This run uses the IHP SG13G2 PDK with a modified .lib file. The gates' delay, capacitance and power values were changed, so the results differ from those of the original IHP SG13G2. The other PDK files (.lef, .gds, wire RC) are unchanged.

==> src/rtl/ctrl_pkg.sv <==
// Shared encodings for the multi-cycle control FSM: states, opcodes, functs,
// ALU class codes, datapath mux selects and exception causes.
package ctrl_pkg;

  typedef enum logic [2:0] {
    S_IF  = 3'd0,
    S_ID  = 3'd1,
    S_EX  = 3'd2,
    S_MEM = 3'd3,
    S_WB  = 3'd4,
    S_EXC = 3'd5
  } state_t;

  localparam logic [5:0] OP_RTYPE = 6'h00;
  localparam logic [5:0] OP_J     = 6'h02;
  localparam logic [5:0] OP_JAL   = 6'h03;
  localparam logic [5:0] OP_BEQ   = 6'h04;
  localparam logic [5:0] OP_BNE   = 6'h05;
  localparam logic [5:0] OP_ADDI  = 6'h08;
  localparam logic [5:0] OP_ADDIU = 6'h09;
  localparam logic [5:0] OP_SLTI  = 6'h0a;
  localparam logic [5:0] OP_SLTIU = 6'h0b;
  localparam logic [5:0] OP_ANDI  = 6'h0c;
  localparam logic [5:0] OP_ORI   = 6'h0d;
  localparam logic [5:0] OP_LUI   = 6'h0f;
  localparam logic [5:0] OP_LW    = 6'h23;
  localparam logic [5:0] OP_SW    = 6'h2b;

  localparam logic [5:0] FN_SLL  = 6'h00;
  localparam logic [5:0] FN_SRL  = 6'h02;
  localparam logic [5:0] FN_SRA  = 6'h03;
  localparam logic [5:0] FN_SLLV = 6'h04;
  localparam logic [5:0] FN_SRLV = 6'h06;
  localparam logic [5:0] FN_SRAV = 6'h07;
  localparam logic [5:0] FN_JR   = 6'h08;
  localparam logic [5:0] FN_JALR = 6'h09;
  localparam logic [5:0] FN_ADD  = 6'h20;
  localparam logic [5:0] FN_ADDU = 6'h21;
  localparam logic [5:0] FN_SUB  = 6'h22;
  localparam logic [5:0] FN_SUBU = 6'h23;
  localparam logic [5:0] FN_AND  = 6'h24;
  localparam logic [5:0] FN_OR   = 6'h25;
  localparam logic [5:0] FN_XOR  = 6'h26;
  localparam logic [5:0] FN_NOR  = 6'h27;
  localparam logic [5:0] FN_SLT  = 6'h2a;
  localparam logic [5:0] FN_SLTU = 6'h2b;

  localparam logic [2:0] ALU_ADD = 3'b000;
  localparam logic [2:0] ALU_BR  = 3'b001;
  localparam logic [2:0] ALU_R   = 3'b010;
  localparam logic [2:0] ALU_AND = 3'b100;
  localparam logic [2:0] ALU_SLT = 3'b101;
  localparam logic [2:0] ALU_OR  = 3'b110;

  localparam logic [1:0] MTR_ALU = 2'b00;
  localparam logic [1:0] MTR_MDR = 2'b01;
  localparam logic [1:0] MTR_PC  = 2'b10;

  localparam logic [1:0] DST_RT = 2'b00;
  localparam logic [1:0] DST_RD = 2'b01;
  localparam logic [1:0] DST_RA = 2'b10;

  localparam logic [1:0] SRCA_PC    = 2'b00;
  localparam logic [1:0] SRCA_RS    = 2'b01;
  localparam logic [1:0] SRCA_SHAMT = 2'b10;

  localparam logic [1:0] SRCB_RT   = 2'b00;
  localparam logic [1:0] SRCB_4    = 2'b01;
  localparam logic [1:0] SRCB_IMM  = 2'b10;
  localparam logic [1:0] SRCB_IMM2 = 2'b11;

  localparam logic [1:0] PCS_ALU    = 2'b00;
  localparam logic [1:0] PCS_ALUOUT = 2'b01;
  localparam logic [1:0] PCS_JUMP   = 2'b10;
  localparam logic [1:0] PCS_RS     = 2'b11;

  localparam logic [1:0] EXC_NONE    = 2'b00;
  localparam logic [1:0] EXC_OP      = 2'b01;
  localparam logic [1:0] EXC_FUNCT   = 2'b10;
  localparam logic [1:0] EXC_TIMEOUT = 2'b11;

  function automatic logic funct_legal(input logic [5:0] fn);
    return fn inside {FN_SLL, FN_SRL, FN_SRA, FN_SLLV, FN_SRLV, FN_SRAV,
                      FN_JR, FN_JALR, FN_ADD, FN_ADDU, FN_SUB, FN_SUBU,
                      FN_AND, FN_OR, FN_XOR, FN_NOR, FN_SLT, FN_SLTU};
  endfunction

endpackage

==> src/rtl/ctrl_decode.sv <==
// Combinational instruction classifier: opcode/funct -> instruction class,
// illegal-instruction cause and ALU class code.
module ctrl_decode
  import ctrl_pkg::*;
#(
  parameter int BNE_EN = 1
) (
  input  logic [5:0] i_opcode,
  input  logic [5:0] i_funct,
  output logic       o_is_rtype,
  output logic       o_is_jr,
  output logic       o_is_jalr,
  output logic       o_is_shift,
  output logic       o_is_itype,
  output logic       o_is_branch,
  output logic       o_is_jump,
  output logic       o_is_jal,
  output logic       o_is_mem,
  output logic       o_is_lw,
  output logic [1:0] o_ill_cause,
  output logic [2:0] o_alu_cls
);

  always_comb begin
    o_is_rtype  = (i_opcode == OP_RTYPE);
    o_is_jr     = o_is_rtype && (i_funct == FN_JR);
    o_is_jalr   = o_is_rtype && (i_funct == FN_JALR);
    o_is_shift  = o_is_rtype && (i_funct inside {FN_SLL, FN_SRL, FN_SRA});
    o_is_itype  = i_opcode inside {OP_ADDI, OP_ADDIU, OP_SLTI, OP_SLTIU,
                                   OP_ANDI, OP_ORI, OP_LUI};
    // bne falls through to illegal when the option is off
    o_is_branch = (i_opcode == OP_BEQ) || ((BNE_EN != 0) && (i_opcode == OP_BNE));
    o_is_jal    = (i_opcode == OP_JAL);
    o_is_jump   = (i_opcode == OP_J) || o_is_jal;
    o_is_lw     = (i_opcode == OP_LW);
    o_is_mem    = o_is_lw || (i_opcode == OP_SW);

    o_ill_cause = EXC_NONE;
    if (o_is_rtype && !funct_legal(i_funct))
      o_ill_cause = EXC_FUNCT;
    else if (!(o_is_rtype || o_is_itype || o_is_branch || o_is_jump || o_is_mem))
      o_ill_cause = EXC_OP;

    o_alu_cls = ALU_ADD;
    if (o_is_rtype && !o_is_jr && !o_is_jalr)
      o_alu_cls = ALU_R;
    else if (o_is_branch)
      o_alu_cls = ALU_BR;
    else if (i_opcode == OP_ANDI)
      o_alu_cls = ALU_AND;
    else if (i_opcode == OP_ORI)
      o_alu_cls = ALU_OR;
    else if ((i_opcode == OP_SLTI) || (i_opcode == OP_SLTIU))
      o_alu_cls = ALU_SLT;
  end

endmodule

==> src/rtl/multicycle_ctrl_v2.sv <==
// Multi-cycle CPU control FSM with memory wait states and a timeout watchdog.
// Define CTRL_EXC_EN to add the S_EXC exception state and exc_take/exc_cause ports.
module multicycle_ctrl_v2
  import ctrl_pkg::*;
#(
  parameter int ALUOP_W     = 4,
  parameter int MEM_TIMEOUT = 15,
  parameter int BNE_EN      = 1
) (
  input  logic               i_clk,
  input  logic               i_reset,
  input  logic [5:0]         i_opcode,
  input  logic [5:0]         i_funct,
  input  logic               i_mem_ready,
  output logic               o_pc_write,
  output logic               o_pc_write_cond,
  output logic               o_branch_ne,
  output logic               o_iord,
  output logic               o_mem_read,
  output logic               o_mem_write,
  output logic               o_ir_write,
  output logic [1:0]         o_mem_to_reg,
  output logic [1:0]         o_reg_dst,
  output logic               o_reg_write,
  output logic               o_ext_op,
  output logic               o_lui_op,
  output logic [1:0]         o_alu_src_a,
  output logic [1:0]         o_alu_src_b,
  output logic [ALUOP_W-1:0] o_alu_op,
  output logic [1:0]         o_pc_source,
  output logic               o_mem_err,
`ifdef CTRL_EXC_EN
  output logic               o_exc_take,
  output logic [1:0]         o_exc_cause,
`endif
  output logic [2:0]         o_state
);

  state_t       r_state, w_next;
  logic [7:0]   r_wait;
  logic         r_mem_err;
  logic         w_waiting, w_timeout;

  logic w_is_rtype, w_is_jr, w_is_jalr, w_is_shift, w_is_itype, w_is_branch;
  logic w_is_jump, w_is_jal, w_is_mem, w_is_lw;
  logic [1:0] w_ill_cause;
  logic [2:0] w_dec_cls, w_cls;

  logic w_pc_write, w_pc_write_cond, w_branch_ne, w_iord, w_mem_read, w_mem_write;
  logic w_ir_write, w_reg_write, w_ext_op, w_lui_op;
  logic [1:0] w_mem_to_reg, w_reg_dst, w_alu_src_a, w_alu_src_b, w_pc_source;
  logic [ALUOP_W-1:0] w_alu_op;
`ifdef CTRL_EXC_EN
  logic       w_exc_take;
  logic [1:0] w_cause, r_cause;
`endif

  ctrl_decode #(.BNE_EN(BNE_EN)) u_dec (
    .i_opcode    (i_opcode),
    .i_funct     (i_funct),
    .o_is_rtype  (w_is_rtype),
    .o_is_jr     (w_is_jr),
    .o_is_jalr   (w_is_jalr),
    .o_is_shift  (w_is_shift),
    .o_is_itype  (w_is_itype),
    .o_is_branch (w_is_branch),
    .o_is_jump   (w_is_jump),
    .o_is_jal    (w_is_jal),
    .o_is_mem    (w_is_mem),
    .o_is_lw     (w_is_lw),
    .o_ill_cause (w_ill_cause),
    .o_alu_cls   (w_dec_cls)
  );

  // Wait cycles are IF/MEM cycles that do not see mem_ready
  assign w_waiting = ((r_state == S_IF) || (r_state == S_MEM)) && !i_mem_ready;
  assign w_timeout = w_waiting && (r_wait == 8'(MEM_TIMEOUT - 1));

  always_ff @(posedge i_clk) begin
    if (!i_reset) begin
      r_state   <= S_IF;
      r_wait    <= '0;
      r_mem_err <= 1'b0;
    end else begin
      r_state <= w_next;
      if (w_next != r_state)
        r_wait <= '0;
      else if (w_waiting && (r_wait != 8'(MEM_TIMEOUT)))
        r_wait <= r_wait + 8'd1;
      if (w_timeout)
        r_mem_err <= 1'b1;
    end
  end

`ifdef CTRL_EXC_EN
  always_ff @(posedge i_clk) begin
    if (!i_reset)
      r_cause <= EXC_NONE;
    else if (w_next == S_EXC)
      r_cause <= w_cause;
  end
`endif

  always_comb begin
    w_next          = r_state;
    w_pc_write      = 1'b0;
    w_pc_write_cond = 1'b0;
    w_branch_ne     = 1'b0;
    w_iord          = 1'b0;
    w_mem_read      = 1'b0;
    w_mem_write     = 1'b0;
    w_ir_write      = 1'b0;
    w_reg_write     = 1'b0;
    w_ext_op        = 1'b0;
    w_lui_op        = 1'b0;
    w_mem_to_reg    = MTR_ALU;
    w_reg_dst       = DST_RT;
    w_alu_src_a     = SRCA_PC;
    w_alu_src_b     = SRCB_RT;
    w_pc_source     = PCS_ALU;
    w_cls           = ALU_ADD;
`ifdef CTRL_EXC_EN
    w_exc_take      = 1'b0;
    w_cause         = EXC_NONE;
`endif
    case (r_state)
      S_IF: begin
        w_mem_read  = 1'b1;
        w_alu_src_b = SRCB_4;
        if (i_mem_ready) begin
          w_ir_write = 1'b1;
          w_pc_write = 1'b1;
          w_next     = S_ID;
        end
`ifdef CTRL_EXC_EN
        else if (w_timeout) begin
          w_mem_read = 1'b0;
          w_cause    = EXC_TIMEOUT;
          w_next     = S_EXC;
        end
`endif
      end
      S_ID: begin
        w_alu_src_b = SRCB_IMM2;
        w_ext_op    = 1'b1;
        w_next      = S_EX;
      end
      S_EX: begin
        w_cls  = w_dec_cls;
        w_next = S_IF;
        if (w_ill_cause != EXC_NONE) begin
`ifdef CTRL_EXC_EN
          w_cause = w_ill_cause;
          w_next  = S_EXC;
`endif
        end else if (w_is_jump) begin
          w_pc_write  = 1'b1;
          w_pc_source = PCS_JUMP;
          if (w_is_jal) begin
            w_reg_write  = 1'b1;
            w_reg_dst    = DST_RA;
            w_mem_to_reg = MTR_PC;
          end
        end else if (w_is_branch) begin
          w_alu_src_a     = SRCA_RS;
          w_alu_src_b     = SRCB_RT;
          w_pc_write_cond = 1'b1;
          w_pc_source     = PCS_ALUOUT;
          w_branch_ne     = (i_opcode == OP_BNE);
        end else if (w_is_jr || w_is_jalr) begin
          w_pc_write  = 1'b1;
          w_pc_source = PCS_RS;
          if (w_is_jalr) begin
            w_reg_write  = 1'b1;
            w_reg_dst    = DST_RD;
            w_mem_to_reg = MTR_PC;
          end
        end else if (w_is_rtype) begin
          w_alu_src_a = w_is_shift ? SRCA_SHAMT : SRCA_RS;
          w_alu_src_b = SRCB_RT;
          w_next      = S_WB;
        end else if (w_is_mem) begin
          w_alu_src_a = SRCA_RS;
          w_alu_src_b = SRCB_IMM;
          w_ext_op    = 1'b1;
          w_next      = S_MEM;
        end else if (w_is_itype) begin
          w_alu_src_a = SRCA_RS;
          w_alu_src_b = SRCB_IMM;
          w_ext_op    = !((i_opcode == OP_ANDI) || (i_opcode == OP_ORI));
          w_lui_op    = (i_opcode == OP_LUI);
          w_next      = S_WB;
        end
      end
      S_MEM: begin
        w_cls  = w_dec_cls;
        w_iord = 1'b1;
        if (w_is_lw) w_mem_read  = 1'b1;
        else         w_mem_write = 1'b1;
        if (i_mem_ready)
          w_next = w_is_lw ? S_WB : S_IF;
`ifdef CTRL_EXC_EN
        else if (w_timeout) begin
          w_mem_read  = 1'b0;
          w_mem_write = 1'b0;
          w_cause     = EXC_TIMEOUT;
          w_next      = S_EXC;
        end
`endif
      end
      S_WB: begin
        w_cls       = w_dec_cls;
        w_reg_write = 1'b1;
        if (w_is_rtype)
          w_reg_dst = DST_RD;
        else if (w_is_lw)
          w_mem_to_reg = MTR_MDR;
        w_next = S_IF;
      end
`ifdef CTRL_EXC_EN
      S_EXC: begin
        w_exc_take = 1'b1;
        w_pc_write = 1'b1;
        w_next     = S_IF;
      end
`endif
      default: w_next = S_IF;
    endcase
  end

  // Bits between the class code and the MSB stay zero
  always_comb begin
    w_alu_op              = '0;
    w_alu_op[ALUOP_W-1]   = i_opcode[0];
    w_alu_op[2:0]         = w_cls;
  end

  assign o_pc_write      = w_pc_write      & i_reset;
  assign o_pc_write_cond = w_pc_write_cond & i_reset;
  assign o_mem_read      = w_mem_read      & i_reset;
  assign o_mem_write     = w_mem_write     & i_reset;
  assign o_ir_write      = w_ir_write      & i_reset;
  assign o_reg_write     = w_reg_write     & i_reset;
  assign o_branch_ne     = w_branch_ne;
  assign o_iord          = w_iord;
  assign o_mem_to_reg    = w_mem_to_reg;
  assign o_reg_dst       = w_reg_dst;
  assign o_ext_op        = w_ext_op;
  assign o_lui_op        = w_lui_op;
  assign o_alu_src_a     = w_alu_src_a;
  assign o_alu_src_b     = w_alu_src_b;
  assign o_alu_op        = w_alu_op;
  assign o_pc_source     = w_pc_source;
  assign o_mem_err       = r_mem_err;
  assign o_state         = r_state;
`ifdef CTRL_EXC_EN
  assign o_exc_take      = w_exc_take;
  assign o_exc_cause     = w_exc_take ? r_cause : EXC_NONE;
`endif

endmodule

==> config.mk <==
export PLATFORM = ihp-sg13g2
export DESIGN_NAME = multicycle_ctrl_v2
export DESIGN_NICKNAME = d
export VERILOG_FILES = /design/src/rtl/ctrl_pkg.sv /design/src/rtl/ctrl_decode.sv /design/src/rtl/multicycle_ctrl_v2.sv
export SDC_FILE = /design/constraint.sdc
export NUM_CORES = 1
export LEC_CHECK = 0
export BUFFER_PORTS_ARGS = -buffer_cell sg13g2_buf_2
export CAP_MARGIN = 30
export CORE_UTILIZATION = 48
export CTS_BUF_LIST = sg13g2_buf_16
export DETAILED_ROUTE_END_ITERATION = 16
export LIB_FILES = /design/modified/sg13g2_stdcell_typ_1p20V_25C.lib
export PLACE_DENSITY = 0.85
export RECOVER_POWER = 25
export SLEW_MARGIN = 20
export SYNTH_ARGS = -nofsm -noshare
export SYNTH_HDL_FRONTEND = slang
export SYNTH_SLANG_ARGS = --single-unit
export TNS_END_PERCENT = 5
==> constraint.sdc <==
create_clock -name i_clk -period 1.8 [get_ports i_clk]
set_clock_uncertainty 0.05 [all_clocks]
set_input_delay 0.36 -clock i_clk [delete_from_list [all_inputs] [get_ports i_clk]]
set_output_delay 0.36 -clock i_clk [all_outputs]
set_load 0.03 [all_outputs]
==> ihp-sg13g2_excerpts/config.mk <==
# Excerpt of ihp-sg13g2/config.mk
# The design's config.mk overrides what is set with ?=.
export DONT_USE_CELLS += \
sg13g2_lgcp_1 \
sg13g2_sighold \
sg13g2_slgcp_1 \
sg13g2_dfrbp_2
export IO_PLACER_V ?= Metal2
export IO_PLACER_H ?= Metal3
export MIN_ROUTING_LAYER    ?= Metal2
export MAX_ROUTING_LAYER    ?= Metal5
==> ihp-sg13g2_excerpts/tech.lef <==
# Excerpt of ihp-sg13g2/lef/sg13g2_tech.lef
LAYER Metal1
  TYPE ROUTING ;
  DIRECTION HORIZONTAL ;
  PITCH 0.42 ;
  WIDTH 0.16 ;
END Metal1
LAYER Metal2
  TYPE ROUTING ;
  DIRECTION VERTICAL ;
  PITCH 0.48 ;
  WIDTH 0.20 ;
END Metal2
LAYER Metal3
  TYPE ROUTING ;
  DIRECTION HORIZONTAL ;
  PITCH 0.42 ;
  WIDTH 0.20 ;
END Metal3
LAYER Metal4
  TYPE ROUTING ;
  DIRECTION VERTICAL ;
  PITCH 0.48 ;
  WIDTH 0.20 ;
END Metal4
LAYER Metal5
  TYPE ROUTING ;
  DIRECTION HORIZONTAL ;
  PITCH 0.42 ;
  WIDTH 0.20 ;
END Metal5
# Excerpt of ihp-sg13g2/lef/sg13g2_stdcell.lef
SITE CoreSite
  CLASS CORE ;
  SIZE 0.48 BY 3.78 ;
END CoreSite
==> ihp-sg13g2_excerpts/setRC.tcl <==
# Excerpt of ihp-sg13g2/setRC.tcl
# kohm/um and pF/um, for estimates until the routed wires are extracted.
set_layer_rc -layer Metal2 -resistance 2.53519E-03 -capacitance 1.69121E-04
set_layer_rc -layer Metal3 -resistance 1.54329E-03 -capacitance 1.82832E-04
set_layer_rc -layer Metal4 -resistance 6.31424E-04 -capacitance 1.66454E-04
set_layer_rc -layer Metal5 -resistance 6.84051E-04 -capacitance 8.57431E-05
set_wire_rc -signal -resistance 2.07259E-03 -capacitance 1.73072E-04
set_wire_rc -clock -resistance 2.48603E-03 -capacitance 1.44812E-04
==> ihp-sg13g2_excerpts/modified/cells.lib <==
/* modified .lib: these are not the original PDK's values */
/* An excerpt, not the whole library; the values are the modified ones that the flow read. It holds,
   for a selection of cell families, the type with the most instances after synthesis (run 1). It
   also covers part of the worst setup path after synthesis (run 1). Delay tables are given for some
   arcs of that path, cut to the rows and columns near its slews and loads. Of an arc's conditions,
   only those that set its delay on the path are kept. The other tables are samples, cut to their
   first index points. Everything else is left out. */
/* /design/modified/sg13g2_stdcell_typ_1p20V_25C.lib (modified) */
library (sg13g2_stdcell_typ_1p20V_25C) {
  delay_model : table_lookup;
  capacitive_load_unit (1,pf);
  leakage_power_unit : "1pW";
  time_unit : "1ns";
  voltage_unit : "1V";
  input_threshold_pct_fall : 50;
  input_threshold_pct_rise : 50;
  nom_voltage : 1.2;
  output_threshold_pct_fall : 50;
  output_threshold_pct_rise : 50;
  slew_lower_threshold_pct_fall : 20;
  slew_lower_threshold_pct_rise : 20;
  slew_upper_threshold_pct_fall : 80;
  slew_upper_threshold_pct_rise : 80;
  power_lut_template (POWER_7x7ds1) {
    variable_1 : input_transition_time;
    variable_2 : total_output_net_capacitance;
  }
  lu_table_template (TIMING_DELAY_7x7ds1) {
    variable_1 : input_net_transition;
    variable_2 : total_output_net_capacitance;
  }
  power_lut_template (passive_POWER_7x1ds1) {
    variable_1 : input_transition_time;
  }
  cell (sg13g2_a21oi_1) {
    area : 9.072;
    cell_leakage_power : 66.3967;
    pin (Y) {
      direction : "output";
      function : "!((A1*A2)+B1)";
      max_capacitance : 0.3;
    }
    pin (A1) {
      direction : "input";
      capacitance : 0.00274267;
    }
    pin (A2) {
      direction : "input";
      capacitance : 0.00277504;
    }
    pin (B1) {
      direction : "input";
      capacitance : 0.00261924;
    }
  }
  cell (sg13g2_a221oi_1) {
    area : 14.5152;
    pin (Y) {
      direction : "output";
      function : "!((A1*A2)+(B1*B2)+C1)";
      max_capacitance : 0.3;
      timing () {
        related_pin : "B2";
        timing_sense : negative_unate;
        timing_type : combinational;
        when : "(A1 * !A2 * B1 * !C1)";
        cell_rise (TIMING_DELAY_7x7ds1) {
          index_1 ("0.0186, 0.0966");
          index_2 ("0.001, 0.0234, 0.039");
          values ( \
            "0.110556, 0.316107, 0.457478", \
            "0.140355, 0.347718, 0.489431" \
          );
        }
      }
    }
    pin (A1) {
      direction : "input";
      capacitance : 0.00269956;
    }
    pin (A2) {
      direction : "input";
      capacitance : 0.00273225;
    }
    pin (B1) {
      direction : "input";
      capacitance : 0.00266132;
    }
    pin (B2) {
      direction : "input";
      capacitance : 0.00274874;
    }
    pin (C1) {
      direction : "input";
      capacitance : 0.00259887;
    }
  }
  cell (sg13g2_and2_2) {
    area : 10.8864;
    pin (X) {
      direction : "output";
      function : "(A*B)";
      max_capacitance : 0.6;
      timing () {
        related_pin : "A";
        timing_sense : positive_unate;
        timing_type : combinational;
        cell_rise (TIMING_DELAY_7x7ds1) {
          index_1 ("0.0186, 0.0966");
          index_2 ("0.001, 0.0468");
          values ( \
            "0.0582773, 0.113534", \
            "0.0840938, 0.139948" \
          );
        }
      }
    }
    pin (A) {
      direction : "input";
      capacitance : 0.00248787;
    }
    pin (B) {
      direction : "input";
      capacitance : 0.00250216;
    }
  }
  cell (sg13g2_and3_1) {
    area : 12.7008;
    cell_leakage_power : 76.2642;
    pin (X) {
      direction : "output";
      function : "(A*B*C)";
      max_capacitance : 0.3;
    }
    pin (A) {
      direction : "input";
      capacitance : 0.00248501;
    }
    pin (B) {
      direction : "input";
      capacitance : 0.00246412;
    }
    pin (C) {
      direction : "input";
      capacitance : 0.00247203;
    }
  }
  cell (sg13g2_buf_16) {
    area : 45.36;
    pin (X) {
      direction : "output";
      function : "A";
      max_capacitance : 4.8;
      timing () {
        related_pin : "A";
        timing_sense : positive_unate;
        timing_type : combinational;
        cell_fall (TIMING_DELAY_7x7ds1) {
          index_1 ("0.0186, 0.0966, 0.174");
          index_2 ("0.001, 0.3744");
          values ( \
            "0.0467109, 0.0958744", \
            "0.0741162, 0.124237", \
            "0.092312, 0.143944" \
          );
        }
      }
    }
    pin (A) {
      direction : "input";
      capacitance : 0.0129579;
    }
  }
  cell (sg13g2_buf_4) {
    area : 14.5152;
    cell_leakage_power : 347.475;
    pin (X) {
      direction : "output";
      function : "A";
      max_capacitance : 1.2;
    }
    pin (A) {
      direction : "input";
      capacitance : 0.00281363;
    }
  }
  cell (sg13g2_dfrbpq_1) {
    area : 48.9888;
    cell_leakage_power : 551.357;
    pin (Q) {
      direction : "output";
      function : "IQ";
      max_capacitance : 0.3;
      timing () {
        related_pin : "CLK";
        timing_sense : non_unate;
        timing_type : rising_edge;
        cell_rise (TIMING_DELAY_7x7ds1) {
          index_1 ("0.0186, 0.0966, 0.174");
          index_2 ("0.001, 0.0234");
          values ( \
            "0.139118, 0.197185", \
            "0.172556, 0.231135", \
            "0.195401, 0.253873" \
          );
        }
      }
    }
    pin (CLK) {
      direction : "input";
      capacitance : 0.00240962;
      internal_power () {
        rise_power (passive_POWER_7x1ds1) {
          index_1 ("0.0186, 0.0966, 0.174");
          values ( \
            "0.0161283, 0.0155643, 0.0156029" \
          );
        }
      }
    }
    pin (D) {
      direction : "input";
      capacitance : 0.00123507;
    }
    pin (RESET_B) {
      direction : "input";
      capacitance : 0.00442539;
    }
    ff (IQ,IQN) {
      clear : "RESET_B'";
      clocked_on : "CLK";
      next_state : "D";
    }
  }
  cell (sg13g2_inv_1) {
    area : 5.4432;
    cell_leakage_power : 66.1534;
    pin (Y) {
      direction : "output";
      function : "!(A)";
      max_capacitance : 0.3;
      timing () {
        related_pin : "A";
        timing_sense : negative_unate;
        timing_type : combinational;
        cell_rise (TIMING_DELAY_7x7ds1) {
          index_1 ("0.0186, 0.0966, 0.174");
          index_2 ("0.001, 0.0234");
          values ( \
            "0.0143953, 0.0594278", \
            "0.0278834, 0.0891653", \
            "0.0346215, 0.112721" \
          );
        }
      }
    }
    pin (A) {
      direction : "input";
      capacitance : 0.00229396;
    }
  }
  cell (sg13g2_nand2b_1) {
    area : 9.072;
    cell_leakage_power : 81.0293;
    pin (Y) {
      direction : "output";
      function : "!(!A_N*B)";
      max_capacitance : 0.3;
    }
    pin (A_N) {
      direction : "input";
      capacitance : 0.00197312;
    }
    pin (B) {
      direction : "input";
      capacitance : 0.00266233;
    }
  }
  cell (sg13g2_nand3_1) {
    area : 9.072;
    pin (Y) {
      direction : "output";
      function : "!(A*B*C)";
      max_capacitance : 0.3;
      timing () {
        related_pin : "A";
        timing_sense : negative_unate;
        timing_type : combinational;
        cell_fall (TIMING_DELAY_7x7ds1) {
          index_1 ("0.0186, 0.0966");
          index_2 ("0.001, 0.0234");
          values ( \
            "0.043051, 0.176638", \
            "0.0680322, 0.212739" \
          );
        }
      }
    }
    pin (A) {
      direction : "input";
      capacitance : 0.0025342;
    }
    pin (B) {
      direction : "input";
      capacitance : 0.00264835;
    }
    pin (C) {
      direction : "input";
      capacitance : 0.00262167;
    }
  }
  cell (sg13g2_nor2_1) {
    area : 7.2576;
    cell_leakage_power : 54.7295;
    pin (Y) {
      direction : "output";
      function : "!(A+B)";
      max_capacitance : 0.3;
      internal_power () {
        related_pin : "B";
        rise_power (POWER_7x7ds1) {
          index_1 ("0.0186, 0.0966, 0.174");
          index_2 ("0.001, 0.0234");
          values ( \
            "0.00369289, 0.00438361", \
            "0.00355498, 0.00396486", \
            "0.00380973, 0.00392829" \
          );
        }
      }
    }
    pin (A) {
      direction : "input";
      capacitance : 0.00307109;
    }
    pin (B) {
      direction : "input";
      capacitance : 0.00294825;
    }
  }
  cell (sg13g2_nor4_2) {
    area : 21.7728;
    pin (Y) {
      direction : "output";
      function : "!(A+B+C+D)";
      max_capacitance : 0.6;
      timing () {
        related_pin : "A";
        timing_sense : negative_unate;
        timing_type : combinational;
        cell_rise (TIMING_DELAY_7x7ds1) {
          index_1 ("0.0186, 0.0966, 0.174");
          index_2 ("0.001, 0.0468, 0.078");
          values ( \
            "0.0711706, 0.247113, 0.365116", \
            "0.0874624, 0.263757, 0.382184", \
            "0.098121, 0.276259, 0.39482" \
          );
        }
      }
    }
    pin (A) {
      direction : "input";
      capacitance : 0.00581647;
    }
    pin (B) {
      direction : "input";
      capacitance : 0.00577433;
    }
    pin (C) {
      direction : "input";
      capacitance : 0.00572878;
    }
    pin (D) {
      direction : "input";
      capacitance : 0.00558931;
    }
  }
  cell (sg13g2_o21ai_1) {
    area : 9.072;
    cell_leakage_power : 100.046;
    pin (Y) {
      direction : "output";
      function : "!((A1+A2)*B1)";
      max_capacitance : 0.3;
      timing () {
        related_pin : "A1";
        timing_sense : negative_unate;
        timing_type : combinational;
        cell_rise (TIMING_DELAY_7x7ds1) {
          index_1 ("0.0186, 0.0966, 0.174");
          index_2 ("0.001, 0.0234");
          values ( \
            "0.0534732, 0.178902", \
            "0.0762786, 0.204826", \
            "0.0911072, 0.227012" \
          );
        }
      }
      internal_power () {
        related_pin : "B1";
        rise_power (POWER_7x7ds1) {
          index_1 ("0.0186, 0.0966, 0.174");
          index_2 ("0.001, 0.0234");
          values ( \
            "0.00193328, 0.00251954", \
            "0.0017582, 0.0022501", \
            "0.00192746, 0.00208497" \
          );
        }
      }
    }
    pin (A1) {
      direction : "input";
      capacitance : 0.00296696;
    }
    pin (A2) {
      direction : "input";
      capacitance : 0.00293973;
    }
    pin (B1) {
      direction : "input";
      capacitance : 0.00282447;
    }
  }
  cell (sg13g2_or2_2) {
    area : 10.8864;
    cell_leakage_power : 183.25;
    pin (X) {
      direction : "output";
      function : "(A+B)";
      max_capacitance : 0.6;
      timing () {
        related_pin : "A";
        timing_sense : positive_unate;
        timing_type : combinational;
        cell_rise (TIMING_DELAY_7x7ds1) {
          index_1 ("0.0186, 0.0966");
          index_2 ("0.001, 0.0468, 0.078");
          values ( \
            "0.0446069, 0.0925853, 0.121833", \
            "0.0724417, 0.120935, 0.150172" \
          );
        }
      }
    }
    pin (A) {
      direction : "input";
      capacitance : 0.00265258;
    }
    pin (B) {
      direction : "input";
      capacitance : 0.00246632;
    }
  }
  cell (sg13g2_tiehi) {
    area : 7.2576;
    cell_leakage_power : 54.5821;
    pin (L_HI) {
      direction : "output";
      function : "1";
    }
  }
  cell (sg13g2_xor2_1) {
    area : 14.5152;
    cell_leakage_power : 96.1048;
    pin (X) {
      direction : "output";
      function : "(A^B)";
      max_capacitance : 0.3;
      timing () {
        related_pin : "A";
        timing_sense : non_unate;
        timing_type : combinational;
        cell_rise (TIMING_DELAY_7x7ds1) {
          index_1 ("0.0186, 0.0966");
          index_2 ("0.001, 0.0234");
          values ( \
            "0.0534408, 0.173507", \
            "0.079479, 0.203628" \
          );
        }
      }
    }
    pin (A) {
      direction : "input";
      capacitance : 0.00545801;
    }
    pin (B) {
      direction : "input";
      capacitance : 0.00487883;
    }
  }
}
(results with the modified .lib)
# == Word level (Yosys, flattened, before mapping) ==
# Cells that the tools add are included.
# word_totals
reg_bits,12
input_bits,15
out_inout_bits,28
elab_cells,182
# op_classes
n_addsub,1
eq_ne,37
muxes,100
bitwise,7
reduce_logical,34
# ops
operator,n
$eq 6x6->1 const B,12
$mux 2,28
$eq 6x4->1 const B,9
$mux 1,48
$mux 3,16
$eq 6x3->1 const B,5
$eq 6x2->1 const B,4
$reduce_bool 18->1,1
$logic_not 6->1,2
$pmux 3 s4,1
$logic_or 1x1->1,11
$logic_and 1x1->1,9
$add 8x1->8 const B,1
$eq 8x4->1 const B,1
$ne 8x4->1 const B,1
$pmux 1 s2,4
$pmux 2 s2,2
$reduce_bool 7->1,1
$and 1x1->1,6
$eq 3x2->1 const B,2
$pmux 2 s3,1
$logic_not 1->1,5
$eq 3x1->1 const B,1
$eq 3x3->1 const B,1
7 further kinds,7

# == Longest topological paths before layout ==
# Gate-level depths: netlist (run 1).
# depth
ltp_word,13
ltp_mapped,5
ltp_nobuf,4

# == Cells and area by module ==
# A second synthesis (run 1) with hierarchy kept.
# hier_totals
hier_cells,188
area_unflattened_um2,2307.9
# by_module_without_submodules
module,instances,cells_each,area_each_um2,seq_area_each_um2
multicycle_ctrl_v2,1,141,1857.9,587.9
ctrl_decode,1,47,449.9,0.0

# == Least setup slack after synthesis (run 1) ==
# Ideal clock, no wire load.
# synth_timing
path_type,input port to output port
start,input i_opcode[2]
end,output o_alu_src_a[0]
arrival_ns,1.051
required_ns,1.390
slack_ns,0.339
cell_stages,5
n_path_buf,1
cell_sequence,buf_16 -> nor4_2 -> and2_2 -> nand3_1 -> a221oi_1
# synth_between
elab_chain_len,11
word_cells_on_any_way,39
cone_classes,eq/ne (13); mux (11); reduce/logical (15)
# synth_rtl
item,line,text
from (decl),multicycle_ctrl_v2.sv:12,"input logic [5:0] i_opcode,"
"parallel branches: the longest is 9 deep, another holds $reduce_bool 7->1",-,
$mux 2 (*),multicycle_ctrl_v2.sv:151,if (w_ill_cause != EXC_NONE) begin
$mux 2 (*),multicycle_ctrl_v2.sv:126,case (r_state)
to (decl),multicycle_ctrl_v2.sv:27,"output logic [1:0] o_alu_src_a,"
# Every way passes the cells marked *.

# == Final worst setup path (run 1) ==
# layout_timing
start,input i_opcode[1]
end,output o_mem_read
# layout_between
elab_chain_len,4
# layout_rtl
item,line,text
$eq 6x6->1,ctrl_decode.sv:35,o_is_lw = (i_opcode == OP_LW);
$mux 1,multicycle_ctrl_v2.sv:198,if (w_is_lw) w_mem_read = 1'b1;
$pmux 1 s2,multicycle_ctrl_v2.sv:126,
$and 1x1->1,multicycle_ctrl_v2.sv:240,assign o_mem_read = w_mem_read & i_reset;
to (decl),multicycle_ctrl_v2.sv:19,"output logic o_mem_read,"
# Every way passes these cells.

# == Use of the excerpt's cells after synthesis (run 1) ==
# synth_cells_by_type
cell_type,n,area_um2
nor2_1,25,181.4
inv_1,14,76.2
o21ai_1,13,117.9
dfrbpq_1,12,587.9
a21oi_1,12,108.9
nand2b_1,9,81.6
nand3_1,9,81.6
and3_1,5,63.5
xor2_1,4,58.1
nor4_2,3,65.3
buf_4,3,43.5
a221oi_1,2,29.0
buf_16,1,45.4
and2_2,1,10.9
or2_2,1,10.9
tiehi,1,7.3
other types (16),52,551.5
total,167,2120.9

# == Worst setup path after synthesis (run 1), arc by arc ==
# Ideal clock, no wire load.
# synth_path_start
path_type,input port to output port
input_arrival_ns,0.3600
# synth_arcs
cell_type,arc,edge_in_out,in_slew_ns,output_load_pF,cell_delay_ns,t_out_ns
buf_16,A to X,fall to fall,0.0000,0.0298,0.0440,0.4040
nor4_2,A to Y,fall to rise,0.0155,0.0104,0.1065,0.5105
and2_2,A to X,rise to rise,0.0947,0.0106,0.0952,0.6057
nand3_1,A to Y,rise to fall,0.0301,0.0027,0.0569,0.6626
a221oi_1,B2 to Y,fall to rise,0.0490,0.0300,0.3883,1.0509
# synth_capture
arrival_ns,1.0509
required_ns,1.3900
slack_ns,0.3391

(results with the modified .lib)
==> results.md, run 1 <==
- The run finished with clean final reports.
- The critical path data required time is 1.39 ns.
- Summed over all cells, the static leakage comes to 105 nW.
- Among all cell types in the netlist, the one instantiated most often is sg13g2_nor2_1.
- The number of nets still failing antenna checks after routing is 0.
- The initial antenna violation count is 0.
- The startpoint class of the critical path is an input pin.
- The synthesized area is 0.00212 mm².
- Setup repair after global routing left no endpoint under its margin.
- The number of max-fanout violations in the final report was 0.
- The detailed placer's ending HPWL is 3830 µm.
- Summed over all nets, wire length on Metal3 after detailed routing comes to 2360 µm.
- The filler cell count is 248.
- The number of cells produced by synthesis is 167.
- After synthesis, flip-flops and latches occupy 27.7% of the total area.
- The count of pins over their slew limit was 0.
- The via count of the first global-routing pass was 1285.
- The number of levels in the clock H-tree is 1.
- Buffers added to address setup during post-CTS repair amount to 0.
- CTS saw 12 sinks.
- The final hold violation count is 0.
- For this block, the routed nets add up to 4680 µm of wire.
- Walking the worst path, the cells encountered are buf_2 > buf_1 > nand2_2 > nor4_2 > nand3_1 > a21oi_1 > buf_2.
- The number of library cell types mapped by synthesis is 32.
- The tree is rooted in a sg13g2_buf_16.
- For the final routed database, the setup TNS stands at 0 ns.
- After floorplanning, the core was sized to cover 0.00423 mm².
- The number of nets in the final layout is 236.
- In the routed layout, each cell is associated on average with a via count of 6.00.
- For this run, the slowest stage of the critical path takes 0.15 ns.
- After the first detailed-routing iteration, the DRC count stood at 99.
- The post-cts repair resize count is 0.
- In this run the worst path has a maximum fanout of 8.
- The placer congestion estimate is 0.558.
- The maximum clock path buffer count is 2.
- The number of hold-repair buffers added at the cts stage is 0.
- The worst setup path is of the in2out kind.
- The critical path data arrival time is 1.09 ns.
- In the routed design, unresolved DRC markers number 0.
- The predominant post-synthesis flop cell is sg13g2_dfrbpq_1.
- The post-route minimum period is 1.50 ns.
- In this run the count of I/O pins placed on the die edge is 43.
- The share of final-layout standard cells stronger than drive strength 1 is 21.5%.
- IR analysis of the VDD net gives a maximum drop of 1180 µV.
- The final critical-path share of the clock period is 83.5%.
- For this configuration, the core starts out at a cell density of 50.2%.
- In this run the worst hold path is classified as reg2reg.
- The slowest stage of the critical path belongs to the cell sg13g2_nor4_2.
- The family of cells with the greatest summed delay on the critical path is simple AND/OR/NAND/NOR gates.
- The power density relative to cell area is 373 mW/mm².
- After clock tree synthesis, the clock-pin slew on the worst setup and hold paths is 0.01 ns.
- The number of antenna diodes is 0.
- The number of clock buffers inserted by TritonCTS is 3.
- Static timing analysis puts the maximum clock frequency at 666 MHz.
- The later-pin clock latency in the skew report is 0.08 ns.
- The relative slew slack is 91.8%.
- Port buffering added 42 buffers.
- The growth of design area from synthesis to finish is 21.7%.
- The number of placed instances, taps included, is 216.
- For this block, wires on Metal2 add up to 2240 µm.
- The count of vias placed by the detailed router is 1315.
- The synthesized design devotes to its leading area cell type 27.7% of total area.
- Measured on the finished design, the core utilization comes to 61.1%.
- The number of flip-flops and latches in the synthesized netlist is 12.
- The finished layout holds 219 standard cells, fillers aside.
- Summing all placed instances gives a cell area of 0.00246 mm².
- The critical path contains buffers and inverters numbering 3 combined.
- The global router's overall resource usage is 6.31%.
- The detail-routed net length per standard cell is 21.4 µm.
- The tap cell count is 0.
- The global-route wire length before repair is 7660 µm.
- The dominant cell type by area after synthesis is sg13g2_dfrbpq_1.
- For this run, the number of Yosys warnings is 1.
- The die area is 0.0103 mm².
- TritonCTS built the clock tree.
- The Metal4 routed wirelength is 77 µm.
- The length of the first detailed-routing pass in iterations is 4.
- A synthesized cell averages 12.7 µm².
- The commonest cells after synthesis are sg13g2_nor2_1, sg13g2_inv_1, sg13g2_o21ai_1, sg13g2_a21oi_1, sg13g2_dfrbpq_1.
- STA classifies the critical path endpoint as a primary output.
- The slew at the pin with the worst max-slew slack is 0.205 ns.
- Setup violations remaining at the end of the flow were counted as 0.
- The finished cells cover 0.00258 mm².
- The maximum number of pins on one net before global-route repair is 9.
- The floorplan step set the die width to 101 µm.
- The die height is 101 µm.
- The tool flagged a number of max-cap violations equal to 0.
- The site row count is 17.
- Summed over all layers, the global routing overflow is 0.
- Ranked by total cell area, the synthesized netlist is headed by sg13g2_dfrbpq_1, sg13g2_nor2_1, sg13g2_o21ai_1.
- The cell that appears most often on the critical path is sg13g2_buf_2.
==> placed cells by master (no fill, tap or decap), types with 5 or more instances in the layout <==
master	count
sg13g2_a21oi_1	12
sg13g2_and3_1	5
sg13g2_buf_1	10
sg13g2_buf_2	38
sg13g2_dfrbpq_1	12
sg13g2_inv_1	14
sg13g2_nand2_1	8
sg13g2_nand2b_1	9
sg13g2_nand3_1	9
sg13g2_nand4_1	6
sg13g2_nor2_1	25
sg13g2_nor2b_1	5
sg13g2_nor3_1	7
sg13g2_o21ai_1	13
sg13g2_tiehi	12
==> worst reg2reg max path, stage delays in order (launching register included) <==
cell and delay [ns]:
sg13g2_dfrbpq_1 0.17, sg13g2_buf_1 0.10, sg13g2_nand2b_1 0.13, sg13g2_nor3_1 0.15
sg13g2_nand4_1 0.18, sg13g2_o21ai_1 0.09
==> final cells by class <==
cell class              count  area, µm²  area share (%)
flip-flops and latches     12        588            22.8
clock buffers               3        136            5.27
tie cells                  12       87.1            3.37
inverters                  14       76.2            2.95
repair buffers             48        417            16.2
multi-input cells         130       1280            49.5
==> final timing paths <==
check	start	to	slack, ns	depth (start not counted)
max	i_opcode[1]	o_mem_read	0.30	7
min	o_mem_err$_SDFFE_PN0P_	o_mem_err$_SDFFE_PN0P_	0.21	2
max reg2reg	o_state[2]$_SDFF_PN0_	o_state[2]$_SDFF_PN0_	0.82	5
min reg2reg	o_mem_err$_SDFFE_PN0P_	o_mem_err$_SDFFE_PN0P_	0.21	2
==> stage by stage <==
step | setup slack [ns] | total power [W] | hold WS [ns]
3_5_place_dp | 0.326 | 0.000658 | 0.193
5_1_grt | 0.214 | 0.000987 | 0.246
6_report | 0.298 | 0.000962 | 0.214
3_3_place_gp | 0.349 | 0.000656 | 0.192
2_1_floorplan | 0.339 | 0.000632 | 0.222
4_1_cts | 0.312 | 0.000964 | 0.218
==> cell families after synthesis <==
| kind of cell | synth area share [%] |
|---|---|
| other | 0.342 |
| DFF | 27.7 |
| xor gates and xnor gates | 3.42 |
| buffers and inverters | 11.5 |
| AOI/OAI and AO/OA | 14.8 |
| and+or+nand+nor | 42.2 |
==> layer usage <==
metal   track usage, %  up-vias  share of wire (%)
Metal3            10.7       34                 50
Metal1               -      682                  -
Metal4               0        0                1.6
Metal2            15.1      599                 48
Metal5               0        -                  0
==> report_power, final <==
group / switching (W) / internal, W
clock network: 0.0000684 / 0.000237
registers: 0.00000360 / 0.000538
logic: 0.0000695 / 0.0000446
total: 0.000141 / 0.000820
==> sequential cells by signal, summed over array words and instances, names as in the netlist <==
name and cells:
o_mem_err 1, r_wait 8, o_state 3
No activity file was read; power rests on OpenSTA's default activity.
==> inputs of run 2 (changes only) <==
Settings changed: PLACE_DENSITY 0.85 to 0.88.
Clock period 1.8 ns to 1.2 ns, I/O delays scaled along.
(results with the modified .lib)
==> results.md, run 2 (synthesis results as in run 1) <==
- The slack of the critical path came to 0.0267 ns (-0.271 ns).
- The total DRC errors in the routed layout came to 0 (unchanged).
- The maximum number of pins on one net before global-route repair is 9 (unchanged).
- The post-detailed-routing wire length is 4680 µm (unchanged).
- The site row count is 17 (unchanged).
- The startpoint class of the critical path is an input pin.
- The number of endpoints failing setup at the final stage is 0 (unchanged).
- The later-pin clock latency in the skew report is 0.08 ns (about the same).
- The final instance area is 0.00262 mm² (+1.4%).
- The flip-flop count of the largest register, all copies and words added is 8 (unchanged).
- The number of max-fanout violations in the final report is 0 (unchanged).
- The count of placed standard cells including taps was 219 (+1.4%).
- The max-cap violation count is 0 (unchanged).
- The critical path data required time is 0.91 ns (-0.48 ns).
- The maximum VDD drop was 1800 µV (+52%).
- The relative slew slack is 93.1% (+1.3 points).
- The final hold violation count is 0 (unchanged).
- The tap cell count is 0 (unchanged).
- The worst reg2reg path depth is 5 (unchanged).
- The final critical-path share of the clock period is 97.8%.
- In this run the most critical hold path is launched from o_mem_err$_SDFFE_PN0P_.
- The startpoint identified for the worst register-to-register timing path is o_state[1]$_SDFF_PN0_.
- The global router's overall resource usage is 6.30% (-0.010 points).
- The number of nets still failing antenna checks after routing came to 0 (unchanged).
- The worst hold path class is reg2reg.
- The number of nets in the final layout came to 239 (+1.3%).
- The critical path data arrival time is 0.88 ns (-0.21 ns).
- The run finished with clean final reports.
- The top cell types in the final layout, fill and taps aside, are sg13g2_buf_2, sg13g2_nor2_1, sg13g2_buf_1.
- The library cell used most frequently in the layout, excluding fill and tap cells, is sg13g2_buf_2.
- The number of levels in the clock H-tree is 1 (unchanged).
- The length of the first detailed-routing pass in iterations is 4 (unchanged).
- The largest fanout of any net on the critical path came to 7 (-1).
- The number of setup buffers added after CTS is 0 (unchanged).
- The highest achievable clock rate is 852 MHz.
- The power density relative to cell area is 548 mW/mm² (+47%).
- The initial antenna violation count is 0 (unchanged).
- The I/O pin count was 43 (unchanged).
- The worst setup path is of the in2out kind.
- The non-filler instance count after layout came to 222 (+1.4%).
- The top register by number of flip-flops is r_wait.
- The count of pins over their slew limit was 0 (unchanged).
- The placer congestion estimate is 0.528 (-5.4%).
- The slew at the pin with the worst max-slew slack is 0.173 ns (-0.0321 ns).
- The worst setup timing slack at the placement stage is 0.0391 ns (-0.286 ns).
- The post-route worst hold slack is 0.194 ns (-0.0200 ns).
- The cell depth of the worst min-delay path is 2 (unchanged).
- The count of vias placed by the detailed router is 1298 (-1.3%).
- The area of placed instances came to 0.00248 mm² (+0.89%).
- The clock-pin transition on the worst setup and hold timing paths is 0.01 ns (about the same).
- The average via count per standard cell is 5.85 (-2.6%).
- The number of antenna diodes is 0 (unchanged).
- The via count of the first global-routing pass is 1229 (-4.4%).
- The violation count after the first detailed-route iteration is 121 (+22%).
- The total leakage power is 100 nW (-4.6%).
- The core region area is 0.00423 mm² (unchanged).
- The die area is 0.0103 mm² (unchanged).
- The horizontal die dimension came to 101 µm (unchanged).
- The clock net sink count is 12 (unchanged).
- The root buffer cell is sg13g2_buf_16.
- The leftover overflow at the end of global routing came to 0 (unchanged).
- The utilization after layout came to 62.0% (+0.86 points).
- The die height is 101 µm (unchanged).
- The detail-routed net length per standard cell is 21.1 µm (-1.4%).
- The endpoint identified for the worst register-to-register timing path is r_wait[5]$_SDFFE_PP0P_.
- The kind of end point of the critical path is a primary output.
- The count of input and output buffers is 42 (unchanged).
- The maximum clock path buffer count is 2 (unchanged).
- The worst hold path endpoint is o_mem_err$_SDFFE_PN0P_.
- The global-route wire length before repair came to 7340 µm (-4.1%).
- Relative to the synthesized area, the layout overhead comes to 23.4%.
- The post-route minimum period is 1.17 ns.
- TritonCTS built the clock tree.
- The register-to-register path setup slack is 0.34 ns (-0.48 ns).
- The number of clock buffers inserted by TritonCTS is 3 (unchanged).
- The share of final-layout standard cells stronger than drive strength 1 came to 21.2% (-0.29 points).
- The detailed placer's ending HPWL is 3860 µm (+0.69%).
- The starting utilization of the core area came to 50.2% (unchanged).
[run 2: where the power goes]
part           internal (W)  switching [W]
sequential         0.000808     0.00000671
combinational     0.0000674       0.000104
clock              0.000356      0.0000931
total               0.00123       0.000204
[run 2: worst max-delay path, stage by stage]
cell             delay [ns]
sg13g2_buf_2           0.06
sg13g2_nand3b_1        0.12
sg13g2_a21oi_2         0.11
sg13g2_o21ai_1         0.07
sg13g2_a221oi_1        0.17
sg13g2_buf_2           0.12
[run 2: worst max-delay path by stage]
stage,from,endpoint,slack (ns),cells past startpoint
after CTS,i_funct[4],o_alu_src_a[0],0.04,6
after global routing,i_opcode[2],o_alu_src_a[0],-0.01,6
after detailed placement,i_funct[4],o_alu_src_a[0],0.04,6
final,i_opcode[2],o_alu_src_a[0],0.03,6
after global placement,i_opcode[2],o_alu_src_a[0],0.07,6
after floorplan,i_opcode[2],o_alu_src_a[0],-0.009,5
[run 2: final cells by class]
class,instances,area [µm²]
Fill cell,257,1610
Multi-Input combinational cell,130,1300
Sequential cell,12,588
Timing Repair Buffer,51,434
Clock buffer,3,136
Tie cell,12,87.1
Inverter,14,76.2
[run 2: through the flow]
step	setup TNS [ns]	power, W
floorplan	-0.00949	0.000948
global placement	0	0.000987
detailed placement	0	0.000988
CTS	0	0.00144
global route	-0.0148	0.00147
finish	0	0.00144
[run 2: timing repair]
action,in CTS,in global routing
endpoints found under the setup margin,0,4
hold buffers,0,0
resized for setup,0,3
[run 2: layer usage]
layer,routed length [µm],vias up,global-route usage (%)
Metal2,2470,580,17.7
Metal5,0,-,0
Metal4,193,0,0.141
Metal3,2020,33,8.67
Metal1,-,685,-
==> inputs of run 3 (changes only) <==
Settings changed: RECOVER_POWER 25 to unset.
(results with the modified .lib)
==> results.md, run 3 (synthesis results as in run 1) <==
- The register area came to 588 µm² (unchanged).
- The max-cap violation count was 0 (unchanged).
- The die height is 101 µm (unchanged).
- The violation count after the first detailed-route iteration is 102 (-16%).
- The initial antenna violation count is 0 (unchanged).
- The total DRC errors in the routed layout is 0 (unchanged).
- The reported net switching power came to 0.000205 W (+0.54%).
- The length of the first detailed-routing pass in iterations is 4 (unchanged).
- Compared with the post-synthesis result, the final layout area differs by 24.2%.
- The maximum clock path buffer count is 2 (unchanged).
- The share of total power in the clock network was 31.2% (about the same).
- The non-filler instance count after layout is 222 (unchanged).
- The total leakage power is 100 nW (+0.24%).
- The core region area is 0.00423 mm² (unchanged).
- The post-route minimum period is 1.18 ns (+0.00455 ns).
- The relative slew slack is 93.2% (about the same).
- The later-pin clock latency in the skew report is 0.08 ns (about the same).
- The leftover overflow at the end of global routing is 0 (unchanged).
- The count of vias placed by the detailed router is 1312 (+1.1%).
- Ranked by flip-flop count, first place goes to r_wait.
- The global-route wire length before repair is 7340 µm (unchanged).
- The maximum VDD drop was 1800 µV (+0.23%).
- The starting utilization of the core area is 50.2% (unchanged).
- The number of levels in the clock H-tree is 1 (unchanged).
- The number of max-fanout violations in the final report is 0 (unchanged).
- The post-detailed-routing wire length is 4680 µm (+0.15%).
- The number of nets still failing antenna checks after routing is 0 (unchanged).
- The number of endpoints failing setup at the final stage is 0 (unchanged).
- The filler cell count is 252 (-1.9%).
- The clock net sink count is 12 (unchanged).
- Leaving out fill and tap cells, the most frequent cell in the layout is sg13g2_buf_2.
- The Metal4 routed wirelength is 249 µm (+29%).
- The flow ran to the end, and the final reports show no timing, DRC or antenna violations.
- The count of input and output buffers was 42 (unchanged).
- The I/O pin count is 43 (unchanged).
- The flip-flop count of the largest register, all copies and words added came to 8 (unchanged).
- The via count of the first global-routing pass is 1229 (unchanged).
- The count of placed standard cells including taps came to 219 (unchanged).
- The clock-pin transition on the worst setup and hold timing paths is 0.01 ns (about the same).
- The number of clock buffers inserted by TritonCTS was 3 (unchanged).
- The post-route Metal2 wirelength was 2450 µm (-0.89%).
- The final hold violation count is 0 (unchanged).
- The tap cell count came to 0 (unchanged).
- The highest achievable clock rate is 849 MHz (-0.39%).
- The post-route worst hold slack is 0.196 ns (+0.00193 ns).
- The final critical-path share of the clock period was 98.2% (+0.38 points).
- The critical path data required time is 0.91 ns (about the same).
- The power density relative to cell area came to 546 mW/mm² (-0.39%).
- The top cell types in the final layout, fill and taps aside, are sg13g2_buf_2, sg13g2_nor2_1, sg13g2_inv_1.
- The count of pins over their slew limit was 0 (unchanged).
- The proportion of power drawn by combinational gates is 12.2% (+0.2 points).
- TritonCTS built the clock tree.
- The switching fraction of total power is 14.3% (+0.045 points).
- The min-delay analysis places its worst path in the category reg2reg.
- The register-to-register path setup slack is 0.34 ns (about the same).
- The share of final-layout standard cells stronger than drive strength 1 is 24.8% (+3.6 points).
- The internal power is 0.00123 W (+0.18%).
- The global router's overall resource usage is 6.30% (unchanged).
- The critical path data arrival time came to 0.89 ns (about the same).
- The maximum number of pins on one net before global-route repair is 9 (unchanged).
- The detailed placer's ending HPWL is 3860 µm (unchanged).
- The average via count per standard cell was 5.91 (+1.1%).
- The power share of the sequential group is 56.6% (about the same).
- The site row count came to 17 (unchanged).
- The slew at the pin with the worst max-slew slack is 0.171 ns (-0.00175 ns).
- The placer congestion estimate is 0.528 (unchanged).
- The number of antenna diodes was 0 (unchanged).
- The top metal layer carrying routed signals is Metal4.
- The overall power of the completed layout was 0.00144 W (+0.23%).
- The total Metal3 wirelength after detailed routing is 1990 µm (-1.3%).
- The detail-routed net length per standard cell is 21.1 µm (+0.15%).
- The number of nets in the final layout is 239 (unchanged).
- The horizontal die dimension is 101 µm (unchanged).
- The root buffer cell is sg13g2_buf_16.
- The largest fanout of any net on the critical path came to 7 (unchanged).
- The die area came to 0.0103 mm² (unchanged).
- The kind of end point of the critical path is a primary output.
- The multi-input logic area is 0.00130 mm² (+0.28%).
- The startpoint class of the critical path is an input pin.
- The number of hold-repair buffers added at the cts stage came to 0 (unchanged).
- The setup path with the least slack is of type in2out.
-- run 3: cell count changes in the layout (fill, tap and decap cells not counted) --
cell	before	now
sg13g2_nand2_2	1	2
sg13g2_buf_2	35	42
sg13g2_nand2_1	8	7
sg13g2_buf_1	16	9
-- run 3: per-stage QoR --
step / utilization, % / instance area [µm²] / TNS [ns] / worst slack [ns]
6_report: 62.3 / 2630 / 0 / 0.0222
5_1_grt: 62.3 / 2630 / -0.0148 / -0.0148
4_1_cts: 61.9 / 2610 / 0 / 0.0398
3_5_place_dp: 58.7 / 2480 / 0 / 0.0391
3_3_place_gp: 58.7 / 2480 / 0 / 0.0707
2_1_floorplan: - / 2200 / -0.00949 / -0.00949
-- run 3: area by class of cell --
class,instances,share of cell area (%)
Multi-Input combinational cell,130,49.4
Sequential cell,12,22.3
Timing Repair Buffer,51,16.9
Clock buffer,3,5.17
Tie cell,12,3.31
Inverter,14,2.89
-- run 3: path summary, 6_finish.rpt --
| check | cells past startpoint | end | start |
|---|---|---|---|
| setup / recovery | 6 | o_alu_src_a[0] | i_opcode[2] |
| hold / removal | 2 | o_mem_err$_SDFFE_PN0P_ | o_mem_err$_SDFFE_PN0P_ |
| setup reg to reg | 5 | r_wait[5]$_SDFFE_PP0P_ | o_state[1]$_SDFF_PN0_ |
| hold reg to reg | 2 | o_mem_err$_SDFFE_PN0P_ | o_mem_err$_SDFFE_PN0P_ |
-- run 3: timing repair --
action,4_1_cts,5_1_grt
setup buffers,0,0
endpoints found under the setup margin,0,4
resized for setup,0,3
-- run 3: worst max-delay path, cell delays in order --
cell             delay (ns)
sg13g2_buf_2           0.06
sg13g2_nand3b_1        0.12
sg13g2_a21oi_2         0.11
sg13g2_o21ai_1         0.07
sg13g2_a221oi_1        0.17
sg13g2_buf_2           0.12
-- run 3: routing by layer --
metal	vias up	GRT usage (%)
Metal5	-	0
Metal4	0	0.141
Metal3	51	8.67
Metal2	575	17.7
Metal1	686	-
-- run 3: power by group through the flow --
stage / Sequential, W / Combinational, W / Clock (W)
finish: 0.000814 / 0.000175 / 0.000449
global route: 0.000816 / 0.000192 / 0.000469
CTS: 0.000814 / 0.000171 / 0.000456
detailed placement: 0.000818 / 0.000170 / 0
global placement: 0.000818 / 0.000169 / 0
floorplan: 0.000818 / 0.000130 / 0
